**config.mk**
```make
export PLATFORM = asap7
export DESIGN_NAME = mag_peak_tracker
export DESIGN_NICKNAME = d
export VERILOG_FILES = /design/src/rtl/fft_pkg.sv /design/src/rtl/bin_argmax.sv /design/src/rtl/mag_peak_tracker.sv
export SDC_FILE = /design/constraint.sdc
export NUM_CORES = 1
export LEC_CHECK = 0
export BUFFER_PORTS_ARGS = -buffer_cell BUFx4_ASAP7_75t_R
export CORE_AREA = 3 3 21.1 16.8
export CORNER = BC
export CTS_CLUSTER_SIZE = 25
export DETAILED_ROUTE_END_ITERATION = 7
export DIE_AREA = 0 0 24.1 19.8
export HOLD_SLACK_MARGIN = 15.0
export MAX_ROUTING_LAYER = M5
export PLACE_DENSITY_LB_ADDON = 0.12
export SLEW_MARGIN = 20
export SYNTH_ARGS = -nofsm -noshare
export SYNTH_HDL_FRONTEND = slang
export SYNTH_SLANG_ARGS = --single-unit
```
**constraint.sdc**
```tcl
# times in ps, capacitances in fF
create_clock -name clk_104mhz -period 430 [get_ports clk_104mhz]
set_input_delay 86 -clock clk_104mhz [delete_from_list [all_inputs] [get_ports clk_104mhz]]
set_output_delay 86 -clock clk_104mhz [all_outputs]
set_load 1 [all_outputs]
```
**src/rtl/fft_pkg.sv**
```systemverilog
// Shared widths, frame geometry and tone classes for the FFT peak tracker.
package fft_pkg;

  localparam int unsigned BIN_W     = 12;
  localparam int unsigned MAG_W     = 24;
  localparam int unsigned FRAME_LEN = 4096;

  localparam logic [BIN_W-1:0] LAST_BIN = BIN_W'(FRAME_LEN - 1);

  typedef enum logic [1:0] {NONE, LO, HI} tone_class_t;

endpackage

```
**src/rtl/bin_argmax.sv**
```systemverilog
// Per-frame bin scanner: checks beat sequencing and keeps the running argmax over
// the eligible bin window, publishing one result per well-formed frame.
module bin_argmax
  import fft_pkg::*;
#(
  parameter logic [BIN_W-1:0] MIN_BIN = 12'd1,
  parameter logic [BIN_W-1:0] MAX_BIN = 12'd1023
) (
  input  logic             clk_i,
  input  logic             rst_ni,
  input  logic [MAG_W-1:0] mag_i,
  input  logic [BIN_W-1:0] bin_i,
  input  logic             valid_i,
  input  logic             last_i,
  output logic             peak_valid_o,
  output logic [BIN_W-1:0] peak_bin_o,
  output logic [MAG_W-1:0] peak_mag_o,
  output logic             frame_err_o
);

  localparam logic [0:0] ST_WAIT_SOF = 1'b0;
  localparam logic [0:0] ST_SCAN     = 1'b1;

  logic [0:0]       state_q, state_d;
  logic [BIN_W-1:0] exp_bin_q, exp_bin_d;
  logic [BIN_W-1:0] run_bin_q, run_bin_d;
  logic [MAG_W-1:0] run_mag_q, run_mag_d;
  logic             peak_valid_q, peak_valid_d;
  logic [BIN_W-1:0] peak_bin_q, peak_bin_d;
  logic [MAG_W-1:0] peak_mag_q, peak_mag_d;
  logic             frame_err_q, frame_err_d;

  logic             start, active, seq_err, end_err, in_range;
  logic [BIN_W-1:0] cur_bin, new_bin;
  logic [MAG_W-1:0] cur_mag, new_mag;

  always_comb begin
    start    = valid_i && (state_q == ST_WAIT_SOF) && (bin_i == '0);
    active   = start || (valid_i && (state_q == ST_SCAN));
    seq_err  = (state_q == ST_SCAN) && (bin_i != exp_bin_q);
    // tlast and the final bin index must coincide exactly
    end_err  = last_i != (bin_i == LAST_BIN);
    in_range = (bin_i >= MIN_BIN) && (bin_i <= MAX_BIN);
    cur_bin  = start ? '0 : run_bin_q;
    cur_mag  = start ? '0 : run_mag_q;
    if (in_range && (mag_i > cur_mag)) begin
      new_bin = bin_i;
      new_mag = mag_i;
    end else begin
      new_bin = cur_bin;
      new_mag = cur_mag;
    end

    state_d      = state_q;
    exp_bin_d    = exp_bin_q;
    run_bin_d    = run_bin_q;
    run_mag_d    = run_mag_q;
    peak_valid_d = 1'b0;
    peak_bin_d   = peak_bin_q;
    peak_mag_d   = peak_mag_q;
    frame_err_d  = 1'b0;

    if (active) begin
      if (seq_err || end_err) begin
        frame_err_d = 1'b1;
        state_d     = ST_WAIT_SOF;
      end else if (last_i) begin
        peak_valid_d = 1'b1;
        peak_bin_d   = new_bin;
        peak_mag_d   = new_mag;
        state_d      = ST_WAIT_SOF;
      end else begin
        state_d   = ST_SCAN;
        exp_bin_d = bin_i + BIN_W'(1);
        run_bin_d = new_bin;
        run_mag_d = new_mag;
      end
    end
  end

  always_ff @(posedge clk_i or negedge rst_ni) begin
    if (!rst_ni) begin
      state_q      <= ST_WAIT_SOF;
      exp_bin_q    <= '0;
      run_bin_q    <= '0;
      run_mag_q    <= '0;
      peak_valid_q <= 1'b0;
      peak_bin_q   <= '0;
      peak_mag_q   <= '0;
      frame_err_q  <= 1'b0;
    end else begin
      state_q      <= state_d;
      exp_bin_q    <= exp_bin_d;
      run_bin_q    <= run_bin_d;
      run_mag_q    <= run_mag_d;
      peak_valid_q <= peak_valid_d;
      peak_bin_q   <= peak_bin_d;
      peak_mag_q   <= peak_mag_d;
      frame_err_q  <= frame_err_d;
    end
  end

  assign peak_valid_o = peak_valid_q;
  assign peak_bin_o   = peak_bin_q;
  assign peak_mag_o   = peak_mag_q;
  assign frame_err_o  = frame_err_q;

endmodule

```
**src/rtl/mag_peak_tracker.sv**
```systemverilog
// FFT magnitude peak tracker: per-frame argmax plus a debounced hi/lo tone classifier
// that latches a tone after a run of agreeing frames and holds it for a fixed count.
module mag_peak_tracker
  import fft_pkg::*;
#(
  parameter logic [BIN_W-1:0] MIN_BIN        = 12'd1,
  parameter logic [BIN_W-1:0] MAX_BIN        = 12'd1023,
  parameter logic [MAG_W-1:0] MAG_THRESH     = 24'h000100,
  parameter logic [BIN_W-1:0] TONE_SPLIT     = 12'h030,
  parameter int unsigned      CONFIRM_FRAMES = 5,
  parameter int unsigned      HOLD_FRAMES    = 8
) (
  input  logic             clk_104mhz,
  input  logic             rst_n,
  input  logic [MAG_W-1:0] mag_tdata,
  input  logic [BIN_W-1:0] mag_tuser,
  input  logic             mag_tvalid,
  input  logic             mag_tlast,
  output logic             peak_valid,
  output logic [BIN_W-1:0] peak_bin,
  output logic [MAG_W-1:0] peak_mag,
  output logic             peak_found,
  output logic             frame_err,
  output logic             hi,
  output logic             lo
);

  localparam int unsigned RUN_W  = $clog2(CONFIRM_FRAMES + 1);
  localparam int unsigned HOLD_W = $clog2(HOLD_FRAMES + 1);

  localparam logic [0:0] ST_TRACK = 1'b0;
  localparam logic [0:0] ST_HOLD  = 1'b1;

  bin_argmax #(
    .MIN_BIN(MIN_BIN),
    .MAX_BIN(MAX_BIN)
  ) u_bin_argmax (
    .clk_i       (clk_104mhz),
    .rst_ni      (rst_n),
    .mag_i       (mag_tdata),
    .bin_i       (mag_tuser),
    .valid_i     (mag_tvalid),
    .last_i      (mag_tlast),
    .peak_valid_o(peak_valid),
    .peak_bin_o  (peak_bin),
    .peak_mag_o  (peak_mag),
    .frame_err_o (frame_err)
  );

  assign peak_found = peak_mag > MAG_THRESH;

  logic [0:0]        cls_state_q, cls_state_d;
  tone_class_t       prev_q, prev_d;
  tone_class_t       tone_q, tone_d;
  logic [RUN_W-1:0]  run_q, run_d, run_next;
  logic [HOLD_W-1:0] hold_q, hold_d;
  tone_class_t       frame_cls;

  always_comb begin
    if (!peak_found || (peak_bin == TONE_SPLIT)) begin
      frame_cls = NONE;
    end else if (peak_bin > TONE_SPLIT) begin
      frame_cls = HI;
    end else begin
      frame_cls = LO;
    end

    cls_state_d = cls_state_q;
    prev_d      = prev_q;
    tone_d      = tone_q;
    run_d       = run_q;
    hold_d      = hold_q;
    run_next    = '0;

    if (peak_valid) begin
      unique case (cls_state_q)
        ST_TRACK: begin
          if (frame_cls == NONE) begin
            run_d = '0;
          end else begin
            run_next = (frame_cls == prev_q) ? run_q + RUN_W'(1) : RUN_W'(1);
            prev_d   = frame_cls;
            if (run_next == RUN_W'(CONFIRM_FRAMES)) begin
              cls_state_d = ST_HOLD;
              tone_d      = frame_cls;
              run_d       = '0;
              hold_d      = HOLD_W'(HOLD_FRAMES);
            end else begin
              run_d = run_next;
            end
          end
        end
        ST_HOLD: begin
          if (hold_q <= HOLD_W'(1)) begin
            cls_state_d = ST_TRACK;
            tone_d      = NONE;
            prev_d      = NONE;
            hold_d      = '0;
          end else begin
            hold_d = hold_q - HOLD_W'(1);
          end
        end
        default: cls_state_d = ST_TRACK;
      endcase
    end
  end

  always_ff @(posedge clk_104mhz or negedge rst_n) begin
    if (!rst_n) begin
      cls_state_q <= ST_TRACK;
      prev_q      <= NONE;
      tone_q      <= NONE;
      run_q       <= '0;
      hold_q      <= '0;
    end else begin
      cls_state_q <= cls_state_d;
      prev_q      <= prev_d;
      tone_q      <= tone_d;
      run_q       <= run_d;
      hold_q      <= hold_d;
    end
  end

  assign hi = (cls_state_q == ST_HOLD) && (tone_q == HI);
  assign lo = (cls_state_q == ST_HOLD) && (tone_q == LO);

endmodule

```
== Yosys cells after proc, flatten, opt, wreduce, memory -nomap -nowiden ==
Cells that the tools add are included.

* Add/subtract/negate cells: 3
* $lt $le $gt $ge: 6
* Eq/ne operators: 11
* Multiplexer cells: 30
* Bitwise operators: 4
* Reduce and logical (&&, ||, !) cells: 20

{| class="wikitable"
|+ Operator list
! cell !! number
|-
| two-way mux 24 bit || 2
|-
| greater-than comparator 24 bit || 1
|-
| greater-than comparator 24 x 9 -> 1 bit, second input constant || 1
|-
| two-way mux 12 bit || 2
|-
| adder 12 x 1 -> 12 bit, second input constant || 1
|-
| equality test 12 bit, second input constant || 1
|-
| equality test 12 x 6 -> 1 bit, second input constant || 1
|-
| greater-or-equal comparator 12 x 1 -> 1 bit, second input constant || 1
|-
| greater-than comparator 12 x 6 -> 1 bit, second input constant || 1
|-
| <= comparator 12 x 10 -> 1 bit, second input constant || 1
|-
| logical NOT 12 bit || 1
|-
| two-way mux 2 bit || 6
|-
| two-way mux 4 bit || 3
|-
| inequality test 12 bit || 1
|-
| AND reduction 3 bit || 4
|-
| two-way mux 1 bit || 10
|-
| two-way mux 3 bit || 3
|-
| logical AND 1 bit || 8
|-
| case mux 2 bit (2 select lines) || 2
|-
| case mux 4 bit (2 select lines) || 1
|-
| <= comparator 4 x 1 -> 1 bit, second input constant || 1
|-
| inequality test 2 bit, second input constant || 2
|-
| inverter 1 bit || 4
|-
| AND reduction 4 bit || 1
|-
| 13 further kinds || 15
|}

* Bits in registers: 99
* Input bits: 40
* Logic and storage cells: 87

== Depth between registers and ports, before layout ==
Gate-level depths: netlist of run 1.

* Depth after elaboration: 10
* Mapped depth: 13

== Hierarchy ==
Synthesis of run 1 repeated with hierarchy kept, for this count alone.

* Cell total of the unflattened synthesis: 732
* Area, all modules: 101.914 µm²

{| class="wikitable"
|+ Modules (own cells, without submodules)
! module !! times used !! cells each !! area each (µm²)
|-
| bin_argmax || 1 || 624 || 88.005
|-
| mag_peak_tracker || 1 || 108 || 13.909
|}

== Least setup slack after synthesis of run 1 ==
No wires, ideal clock.

* Path kind: input to register
* Start point: input port mag_tuser[8]
* End point: register u_bin_argmax.run_bin_q[1]
* Arrival: 355.9 ps
* Path slack: 59.2 ps
* Stages on the path: 13
* Path buffers: 4
* Cell sequence: BUFx6f OR4x1 OR4x1 BUFx6f BUFx12f NAND3x1 AND4x1 AND3x1 AND3x4 AO211x2 BUFx6f AND4x1 AO221x2

* Longest elaborated chain between the ends: 6
* Elaborated cells on any way between the ends: 18
* Those cells by class: order compare (3); eq/ne (3); mux (3); bitwise (1); reduce/logical (8)

{| class="wikitable"
|+ RTL lines
! what !! line !! RTL
|-
| start: declaration || mag_peak_tracker.sv:16 || <nowiki>input logic [BIN_W-1:0] mag_tuser,</nowiki>
|-
| logical NOT 12 bit || bin_argmax.sv:38 || <nowiki>start = valid_i && (state_q == ST_WAIT_SOF) && (bin_i == '0);</nowiki>
|-
| logical AND 1 bit || bin_argmax.sv:38 ||
|-
| two-way mux 24 bit || bin_argmax.sv:45 || <nowiki>cur_mag = start ? '0 : run_mag_q;</nowiki>
|-
| greater-than comparator 24 bit || bin_argmax.sv:46 || <nowiki>if (in_range && (mag_i > cur_mag)) begin</nowiki>
|-
| logical AND 1 bit || bin_argmax.sv:46 ||
|-
| two-way mux 12 bit || bin_argmax.sv:46 ||
|-
| end signal: assignment || bin_argmax.sv:94 || <nowiki>run_bin_q <= run_bin_d;</nowiki>
|-
| end: declaration || bin_argmax.sv:26 || <nowiki>logic [BIN_W-1:0] run_bin_q, run_bin_d;</nowiki>
|}

Parallel ways exist; a longest one is shown, timed or not.
A chain may end at the register's enable or synchronous reset.

== Worst setup path after layout of run 1 ==
* Start point: register u_bin_argmax.state_q
* End point: register u_bin_argmax.run_bin_q[2]

* Longest elaborated chain between the ends: 7
* Elaborated cells on any way between the ends: 14
* Those cells by class: order compare (1); mux (3); bitwise (2); reduce/logical (8)

{| class="wikitable"
|+ RTL lines
! what !! line !! RTL
|-
| start: declaration || bin_argmax.sv:24 || <nowiki>logic [0:0] state_q, state_d;</nowiki>
|-
| start signal: assignment || bin_argmax.sv:92 || <nowiki>state_q <= state_d;</nowiki>
|-
| inverter 1 bit || bin_argmax.sv:38 ||
|-
| logical AND 1 bit (2 in series) || bin_argmax.sv:38 ||
|-
| two-way mux 24 bit || bin_argmax.sv:45 ||
|-
| greater-than comparator 24 bit || bin_argmax.sv:46 ||
|-
| logical AND 1 bit || bin_argmax.sv:46 ||
|-
| two-way mux 12 bit || bin_argmax.sv:46 ||
|}

Parallel ways exist; a longest one is shown, timed or not.

==> flow_metrics.tcl, run 1 <==
set metrics [dict create \
    status "complete, no violations" \
    sw_frac_of_total_pct 30.94 \
    ys.flop_type "DFFASRHQNx1" \
    drv_slew 0 \
    fp-row-count 50 \
    synthCells 713 \
    seq_power_share_pct 50.9 \
    cp_max_fo 32 \
    finClkSkew_ps 4.454 \
    ctsResizeCount 0 \
    route.antenna.remaining_nets 0 \
    crit_path_end_kind "register" \
    yosysWarnings 1 \
    via_per_inst 7.520 \
    final_cell_mix "105 x INVx1, 99 x DFFASRHQNx1, 99 x TIEHIx1" \
    finalHoldViolations 0 \
    ys_seq_elements 99 \
    cts_tree "built" \
    drcViolationCount 0 \
    setup_tns_ps 0 \
    track_usage_pct 7.767 \
    timing.slew.headroom_pct 71.92 \
    r2r_cells 10 \
    drtIter0Drc 240 \
    layout_commonest_cell "INVx1" \
    total_power_uw 541.7 \
    rsz0062_at_grt "false" \
    post-cts-setup-buffer-count 0 \
    drive_above_1_share_pct 35.92 \
    core-area_um2 243.5 \
    cp.required_ps 468 \
    min_path_type "input pin to asynchronous set/reset pin" \
    io_pins 81 \
    critPathMaxStageDelay_ps 64 \
    route.vias.total 7430 \
    routabilityCongestion 0.6060 \
    clockPowerShare_pct 36.3 \
    combPwrFrac_pct 12.8 \
    netlist_area_um2 96.65 \
    area_growth_syn_to_layout_pct 16.29 \
    period_minus_slack_ps 366.1 \
    cts-root-buf "BUFx4" \
    synthArstFlopShare_pct 100.0 \
    maxCapViolations 0 \
    cts_made_buffers 9 \
    synth.avg_cell_area_um2 0.1356 \
    hpwl_um 1806 \
    startpoint "u_bin_argmax.state_q" \
    grt_pass1_vias 6401 \
    wl_per_cell_um 2.436 \
    r2r_start "u_bin_argmax.state_q" \
    path_cells "NAND2x1, OR4x2, BUFx3, OAI21x1, AO222x2, AO222x2, AO221x1, AO211x2, NAND2x2, AO221x2" \
    cp.arrival_ps 404 \
    ir_drop_mv 2.088 \
    min_period_over_period_pct 85.15 \
    cpMostUsedCell "AO222x2" \
    clkLatencyLatePin_ps 52 \
    gr-total-overflow 0 \
    cts_sinks 99 \
    p_leak_uw 0.07453 \
    intPower_uw 374.0 \
    ctsLongestPathBuffers 2 \
    cts_max_level 3 \
    synth.distinct_cells 46 \
    port_buffers 80 \
    clk_pin_slew_worst_paths_ps 24 \
    finalWirelength_um 2407 \
    layout.nets 923 \
    cp_slowest_cell "DFFASRHQNx1" \
    powerDensity_nw_per_um2 4819 \
    finalSetupViolCount 0 \
    chipWidth_um 24.10 \
    clock.fmax_mhz 2731 \
    die_area_um2 477.2 \
    drt_first_pass_iters 4 \
    start_util_pct 39.69 \
    holdBufCountCts 0 \
    diodes 0 \
    grt_pass1_wl_um 3624 \
    p_sw_uw 167.6 \
    worst_pin_slew_ps 89.84 \
    grt_start_max_net_pins 100 \
    yosysSeqAreaShare_pct 38.83 \
    die_height_um 19.80 \
    crit_path_start_kind "register" \
    crit_type "register to register" \
]
## flip-flops by register name, indices dropped and copies added, names as in the netlist
signal,cells
cls_state_q,1
hold_q,4
prev_q,2
run_q,3
tone_q,2
u_bin_argmax.exp_bin_q,12
u_bin_argmax.frame_err_o,1
u_bin_argmax.peak_bin_o,12
u_bin_argmax.peak_mag_o,24
u_bin_argmax.peak_valid_o,1
u_bin_argmax.run_bin_q,12
u_bin_argmax.run_mag_q,24
u_bin_argmax.state_q,1
## power by group through the flow
stage          sequential, uW  clock [uW]  combinational [uW]
2_1_floorplan             285           0                35.9
3_3_place_gp              286           0                65.9
3_5_place_dp              286           0                66.3
4_1_cts                   277         201                66.4
5_1_grt                   276         209                72.9
6_report                  276         197                69.2
## Yosys cell counts (2+ instances only)
master / number / area [um2]
OR4x1: 7 / 0.7144
AOI21x1: 16 / 1.866
OR3x1: 12 / 1.050
OA211x2: 5 / 0.5832
BUFx4f: 2 / 0.2333
AO222x2: 2 / 0.3499
MAJx2: 3 / 0.3937
AND3x1: 23 / 2.012
AO221x1: 8 / 1.166
OA33x2: 2 / 0.2916
INVx1: 105 / 4.593
AND2x2: 56 / 4.899
BUFx6f: 9 / 1.312
DFFASRHQNx1: 99 / 37.53
BUFx2: 23 / 1.677
OA21x2: 56 / 5.715
NAND2x1: 64 / 5.599
OAI21x1: 12 / 1.400
XOR2x2: 22 / 3.528
XNOR2x2: 3 / 0.4811
NAND3x1: 2 / 0.3208
AOI211x1: 3 / 0.5249
AND4x1: 54 / 5.511
AO221x2: 28 / 4.491
NOR2x1: 19 / 1.662
AOI22x1: 6 / 0.8748
OR2x2: 16 / 1.400
AO21x1: 29 / 2.537
AO32x1: 7 / 0.8165
BUFx3: 3 / 0.2624
AO211x2: 2 / 0.4666
## path summary, 6_finish.rpt
kind                                                     to  slack [ps]
worst max-delay path              u_bin_argmax.run_bin_q[2]          64
worst min-delay path            u_bin_argmax.peak_mag_o[13]          26
worst max register to register    u_bin_argmax.run_bin_q[2]          64
worst min register to register   u_bin_argmax.run_bin_q[11]          37
max in group asynchronous        u_bin_argmax.run_mag_q[23]         310
min in group clk_104mhz          u_bin_argmax.run_bin_q[11]          37
## kinds of logic after synthesis
kind of cell               share of synthesized area [%]
and+or+nand+nor                                    24.86
DFF                                                38.83
xor gates and xnor gates                           4.148
AOI/OAI and AO/OA                                  23.08
adders and majority gates                         0.4073
buffers and inverters                              8.629
other                                            0.04526
## worst max-delay path, delay by kind of cell (launching register included)
family                 cells  cell delay (ps)
AOI/OAI and AO/OA          6              160
DFF                        1               64
buffers and inverters      1               28
and+or+nand+nor            3               94
## per-layer routing
metal / vias to the layer above / GRT usage, % / wire length, um
M2: 4236 / 14.76 / 1039
M3: 412 / 10.83 / 1086
M7: - / - / 0
M1: 2717 / - / -
M6: 0 / - / 0
M5: 0 / 1.116 / 66
M4: 65 / 2.390 / 215
## final cells by class
cell class / instances / area [um2]
Clock buffer: 10 / 1.094
Fill cell: 1289 / 131.1
Clock inverter: 6 / 0.4666
Timing Repair Buffer: 99 / 10.59
Sequential cell: 99 / 37.53
Tap cell: 100 / 2.916
Tie cell: 99 / 4.330
Multi-Input combinational cell: 470 / 50.88
Inverter: 105 / 4.593
## through the flow
stage               cells  instance area (um2)  setup WS [ps]  hold WS, ps  utilization, %
floorplan             811                100.9          59.24        34.90               -
global placement      970                110.2          16.24        36.33           45.26
detailed placement    970                110.2          13.17        36.61           45.26
CTS                   986                111.8          66.94        36.94           45.90
global route          988                112.4          55.70        23.05           46.16
finish                988                112.4          63.87        26.06           46.16
Power figures use the tool's default switching activity.
==> run 2, diff against run 1 <==
--- a/config.mk
+++ b/config.mk
@@ -6,11 +6,11 @@
 export NUM_CORES = 1
 export LEC_CHECK = 0
 export BUFFER_PORTS_ARGS = -buffer_cell BUFx4_ASAP7_75t_R
-export CORE_AREA = 3 3 21.1 16.8
+export CORE_AREA = 3 3 18.5 14.8
 export CORNER = BC
 export CTS_CLUSTER_SIZE = 25
 export DETAILED_ROUTE_END_ITERATION = 7
-export DIE_AREA = 0 0 24.1 19.8
+export DIE_AREA = 0 0 21.5 17.8
 export HOLD_SLACK_MARGIN = 15.0
 export MAX_ROUTING_LAYER = M5
 export PLACE_DENSITY_LB_ADDON = 0.12
==> run 2 against run 1 <==
  * Wire length shrank 6.3%
  * Flip-flop and latch count unchanged
  * Clock-buffer cell count grew 2
  * Design area shrank 0.88%
  * Via count is 0.50% lower
  * Critical path depth up 1
  * Cell count decreased by 2.1%
  * Global-route usage is 1.3 points higher
  * Sequential power is essentially flat
  * Critical endpoint unchanged
  * Highest routed layer unchanged
==> flow_metrics.tcl, run 2 (synthesized netlist as in run 1, its figures left out) <==
set metrics [dict create \
    status "complete, no violations" \
    finClkSkew_ps 3.974 \
    r2r_start "u_bin_argmax.state_q" \
    port_buffers 80 \
    crit_path_end_kind "register" \
    via_per_inst 7.645 \
    crit_type "input pin to register" \
    routabilityCongestion 0.6414 \
    io_pins 81 \
    drt_first_pass_iters 4 \
    r2r_cells 10 \
    core-area_um2 175.1 \
    cp.required_ps 466 \
    period_minus_slack_ps 392.0 \
    fp-row-count 42 \
    holdBufCountCts 0 \
    hpwl_um 1726 \
    rsz0062_at_grt "false" \
    powerDensity_nw_per_um2 5013 \
    regArea_um2 37.53 \
    clkLatencyLatePin_ps 51 \
    grt_pass1_wl_um 3474 \
    drive_above_1_share_pct 35.56 \
    clk_pin_slew_worst_paths_ps 23 \
    grt_util_m4_pct 2.767 \
    wl_per_cell_um 2.333 \
    drcViolationCount 0 \
    multi_input_area_um2 50.88 \
    layout_commonest_cell "INVx1" \
    critPathMaxStageDelay_ps 48 \
    drtIter0Drc 315 \
    setup_tns_ps 0 \
    clock.fmax_mhz 2551 \
    cp_max_fo 32 \
    die_height_um 17.80 \
    ctsLongestPathBuffers 2 \
    timing.rr.end "u_bin_argmax.run_bin_q[2]" \
    chipWidth_um 21.50 \
    diodes 0 \
    crit_path_start_kind "input pin" \
    finalWirelength_um 2256 \
    ir_drop_mv 2.413 \
    path_delay_family "simple AND/OR/NAND/NOR gates" \
    timing.slew.headroom_pct 35.04 \
    area_growth_syn_to_layout_pct 15.27 \
    track_usage_pct 9.036 \
    min_path_cells 1 \
    grt_pass1_vias 6572 \
    r2r_slack_ps 50 \
    m2_usage_pct 16.40 \
    cts-root-buf "BUFx4" \
    busiest_layer "M2" \
    gr-total-overflow 0 \
    grt_start_max_net_pins 100 \
    worst_pin_slew_ps 207.9 \
    start_util_pct 55.19 \
    layout.nets 918 \
    final_cells 967 \
    drv_slew 0 \
    min_period_over_period_pct 91.15 \
    finalHoldViolations 0 \
    dp_cells 951 \
    post-cts-setup-buffer-count 0 \
    final_cell_mix "105 x INVx1, 99 x DFFASRHQNx1, 99 x TIEHIx1" \
    cp_slowest_cell "NAND2x2" \
    min_to "u_bin_argmax.run_bin_q[11]" \
    cts_tree "built" \
    route.antenna.remaining_nets 0 \
    grt_use_m3_pct 13.03 \
    ctsResizeCount 0 \
    cts_made_buffers 9 \
    cp.arrival_ps 428 \
    finalSetupViolCount 0 \
    worstHoldStart "u_bin_argmax.run_bin_q[11]" \
    cts_max_level 3 \
    route.vias.total 7393 \
    die_area_um2 382.7 \
    p_leak_uw 0.07400 \
    min_path_type "register to register" \
    cts_sinks 99 \
    crit_buf_inv 2 \
    path_cells "BUFx4, OR4x1, OR4x2, BUFx6f, AND2x2, AO32x1, OR2x2, AO33x2, AO211x2, NAND2x2, AO221x2" \
    maxCapViolations 0 \
    fillers 976 \
]
==> run 2: changes by cell type in the layout (fill, tap and decap cells not counted), sizes merged <==
cell  before  now
BUF      109  106
INV      111  109
==> run 2: layer usage <==
layer	part of all wire [%]	wire, um
M4	14	309
M2	36	816
M7	0	0
M6	0	0
M5	3.3	75
M3	47	1054
==> run 2: layout make-up <==
class,count,area share (%)
flip-flops and latches,99,33.69
multi-input cells,470,45.67
clock inverters,4,0.3272
clock buffers,12,1.309
tie cells,99,3.887
inverters,105,4.122
repair buffers,94,8.795
well taps,84,2.199
==> run 2: worst max-delay path by stage <==
stage / to / slack [ps] / depth (start not counted) / startpoint
floorplan: u_bin_argmax.run_bin_q[1] / 59 / 13 / mag_tuser[8]
global placement: u_bin_argmax.run_bin_q[4] / 0.4 / 11 / mag_tuser[10]
global route: u_bin_argmax.run_mag_q[11] / 39 / 11 / mag_tuser[10]
finish: u_bin_argmax.run_bin_q[2] / 38 / 11 / mag_tuser[10]
detailed placement: u_bin_argmax.run_mag_q[11] / -4 / 11 / mag_tuser[10]
CTS: u_bin_argmax.run_bin_q[2] / 50 / 11 / mag_tuser[10]
==> run 2: power breakdown <==
part / internal, uW / switching [uW] / leakage (uW)
Clock: 91.2 / 124 / 0.00146
Combinational: 26.9 / 39.6 / 0.0602
Sequential: 277 / 0.104 / 0.0124
==> run 2: stage by stage <==
stage / worst slack [ps] / util (%) / instance area [um2] / total power, uW / hold slack, ps
floorplan: 59.24 / - / 100.9 / 321.1 / 34.90
global placement: 0.3916 / 62.57 / 109.6 / 350.9 / 36.18
detailed placement: -3.589 / 62.57 / 109.6 / 351.9 / 36.50
CTS: 49.75 / 63.61 / 111.4 / 559.7 / 36.67
global route: 38.85 / 63.61 / 111.4 / 574.0 / 38.21
finish: 38.05 / 63.61 / 111.4 / 558.5 / 36.53
==> run 3, diff against run 2 <==
--- a/config.mk
+++ b/config.mk
@@ -6,11 +6,13 @@
 export NUM_CORES = 1
 export LEC_CHECK = 0
 export BUFFER_PORTS_ARGS = -buffer_cell BUFx4_ASAP7_75t_R
-export CORE_AREA = 3 3 18.5 14.8
+export CELL_PAD_IN_SITES_DETAIL_PLACEMENT = 0
+export CELL_PAD_IN_SITES_GLOBAL_PLACEMENT = 1
+export CORE_AREA = 3 3 19.5 15.6
 export CORNER = BC
 export CTS_CLUSTER_SIZE = 25
 export DETAILED_ROUTE_END_ITERATION = 7
-export DIE_AREA = 0 0 21.5 17.8
+export DIE_AREA = 0 0 22.5 18.6
 export HOLD_SLACK_MARGIN = 15.0
 export MAX_ROUTING_LAYER = M5
 export PLACE_DENSITY_LB_ADDON = 0.12
==> run 3 against run 2 <==
  * Cell count increased by 0.93%
  * Non-clock buffer count increased by 3
  * Clock power decreased by 9.3%
  * Global-route usage decreased by 0.71 points
  * Via count decreased by 1.9%
  * Register-to-register slack improved by 23 ps
  * Die area increased by 9.4%
  * Clock skew increased by 0.31 ps
  * Flip-flop and latch count unchanged
  * Critical endpoint is now u_bin_argmax.run_mag_q[7]
==> flow_metrics.tcl, run 3 (synthesized netlist as in run 1, its figures left out) <==
set metrics [dict create \
    wl_per_cell_um 2.331 \
    area_growth_syn_to_layout_pct 15.28 \
    setup_tns_ps 0 \
    clkLatencyLatePin_ps 51 \
    port_buffers 80 \
    powerDensity_nw_per_um2 4834 \
    wl_m2_um 951 \
    worst_pin_slew_ps 264.9 \
    wl_m4_um 201 \
    layout.nets 921 \
    m3_length_um 1046 \
    ctsLongestPathBuffers 2 \
    cp_max_fo 24 \
    critPathMaxStageDelay_ps 39 \
    finalWirelength_um 2275 \
    hpwl_um 1722 \
    start_util_pct 48.30 \
    cp.arrival_ps 405 \
    drcViolationCount 0 \
    cp_slowest_cell "OR4x2" \
    drive_above_1_share_pct 35.78 \
    io_pins 81 \
    crit_type "input pin to register" \
    min_path_type "register to register" \
    final_cell_mix "105 x INVx1, 99 x DFFASRHQNx1, 99 x TIEHIx1" \
    post-cts-setup-buffer-count 0 \
    timing.slew.headroom_pct 17.23 \
    via_per_inst 7.433 \
    path_cells "BUFx4, OR4x1, OR4x2, BUFx6f, AND2x2, OA211x2, AO221x1, AND4x1, AOI21x1, BUFx3, AND4x1, AO221x2" \
    grt_pass1_wl_um 3488 \
    crit_buf_inv 3 \
    finClkSkew_ps 4.279 \
    chipWidth_um 22.50 \
    drt_first_pass_iters 5 \
    drv_slew 0 \
    crit_path_end_kind "register" \
    ctsResizeCount 0 \
    route.vias.total 7255 \
    clockPowerShare_pct 36.2 \
    die_area_um2 418.5 \
    maxCapViolations 0 \
    clock.fmax_mhz 2715 \
    track_usage_pct 8.324 \
    finalHoldViolations 0 \
    min_period_over_period_pct 85.64 \
    place_area_um2 109.8 \
    fillers 1059 \
    final_util_pct 55.68 \
    crit_path_start_kind "input pin" \
    p_sw_uw 160.4 \
    total_power_uw 538.6 \
    fp-row-count 45 \
    r2r_slack_ps 73 \
    clk_pin_slew_worst_paths_ps 23 \
    cts_made_buffers 9 \
    layout_commonest_cell "INVx1" \
    sw_frac_of_total_pct 29.78 \
    drtIter0Drc 205 \
    grt_start_max_net_pins 100 \
    post-route-cell-area_um2 111.4 \
    ir_drop_mv 2.409 \
    combPwrFrac_pct 12.3 \
    finalSetupViolCount 0 \
    cpMostUsedCell "AND4x1" \
    diodes 0 \
    cts_tree "built" \
    holdBufCountCts 0 \
    cts_sinks 99 \
    rsz0062_at_grt "false" \
    path_delay_family "simple AND/OR/NAND/NOR gates" \
    period_minus_slack_ps 368.3 \
    core-area_um2 200.1 \
    gr-total-overflow 0 \
    route.antenna.remaining_nets 0 \
    seq_power_share_pct 51.5 \
    cts_max_level 3 \
    grt_pass1_vias 6333 \
    status "complete, no violations" \
    cts-root-buf "BUFx4" \
    die_height_um 18.60 \
    intPower_uw 378.1 \
    routabilityCongestion 0.6065 \
    p_leak_uw 0.07386 \
    cp.required_ps 467 \
]
## run 3: worst paths after layout
kind	endpoint	depth (start not counted)	start
worst max register to register	u_bin_argmax.run_mag_q[7]	11	u_bin_argmax.state_q
min in group asynchronous	run_q[1]	1	rst_n
worst min-delay path	u_bin_argmax.run_bin_q[11]	1	u_bin_argmax.run_bin_q[11]
worst min register to register	u_bin_argmax.run_bin_q[11]	1	u_bin_argmax.run_bin_q[11]
worst max-delay path	u_bin_argmax.run_mag_q[7]	12	mag_tuser[10]
max in group asynchronous	u_bin_argmax.exp_bin_q[10]	1	rst_n
## run 3: per-layer routing
layer / vias up / part of all wire, % / GRT usage (%)
M7: - / 0 / -
M3: 376 / 46 / 11.70
M2: 4097 / 42 / 15.84
M4: 69 / 8.8 / 2.219
M1: 2713 / - / -
M5: 0 / 3.3 / 1.453
M6: 0 / 0 / -
## run 3: worst register-to-register path, stage by stage (launching register included)
cell         delay (ps)
DFFASRHQNx1          64
NAND2x1              17
OR4x2                40
BUFx6f               23
AND2x2               33
OA211x2              27
AO221x1              22
AND4x1               18
AOI21x1              19
BUFx3                32
AND4x1               32
AO221x2              16
## run 3: final cells by class
cell class                      count  area [um2]  area share (%)
Clock inverter                      3      0.2624          0.2355
Multi-Input combinational cell    470       50.88           45.67
Sequential cell                    99       37.53           33.68
Tap cell                           90       2.624           2.355
Tie cell                           99       4.330           3.886
Timing Repair Buffer               97       9.885           8.872
Clock buffer                       13       1.312           1.178
Inverter                          105       4.593           4.122
## run 3: power groups by stage
stage | Combinational [uW] | Clock, uW | Sequential, uW
floorplan | 35.9 | 0 | 285
global placement | 65.4 | 0 | 286
detailed placement | 65.9 | 0 | 286
CTS | 66.1 | 197 | 277
global route | 69.9 | 206 | 277
finish | 66.5 | 195 | 277
## run 3: stage by stage
stage	cells	setup WS, ps	hold slack (ps)
3_3_place_gp	960	17.03	36.17
3_5_place_dp	960	17.33	37.53
4_1_cts	976	70.25	37.67
2_1_floorplan	811	59.24	34.90
6_report	976	61.74	38.04
5_1_grt	976	58.09	40.05
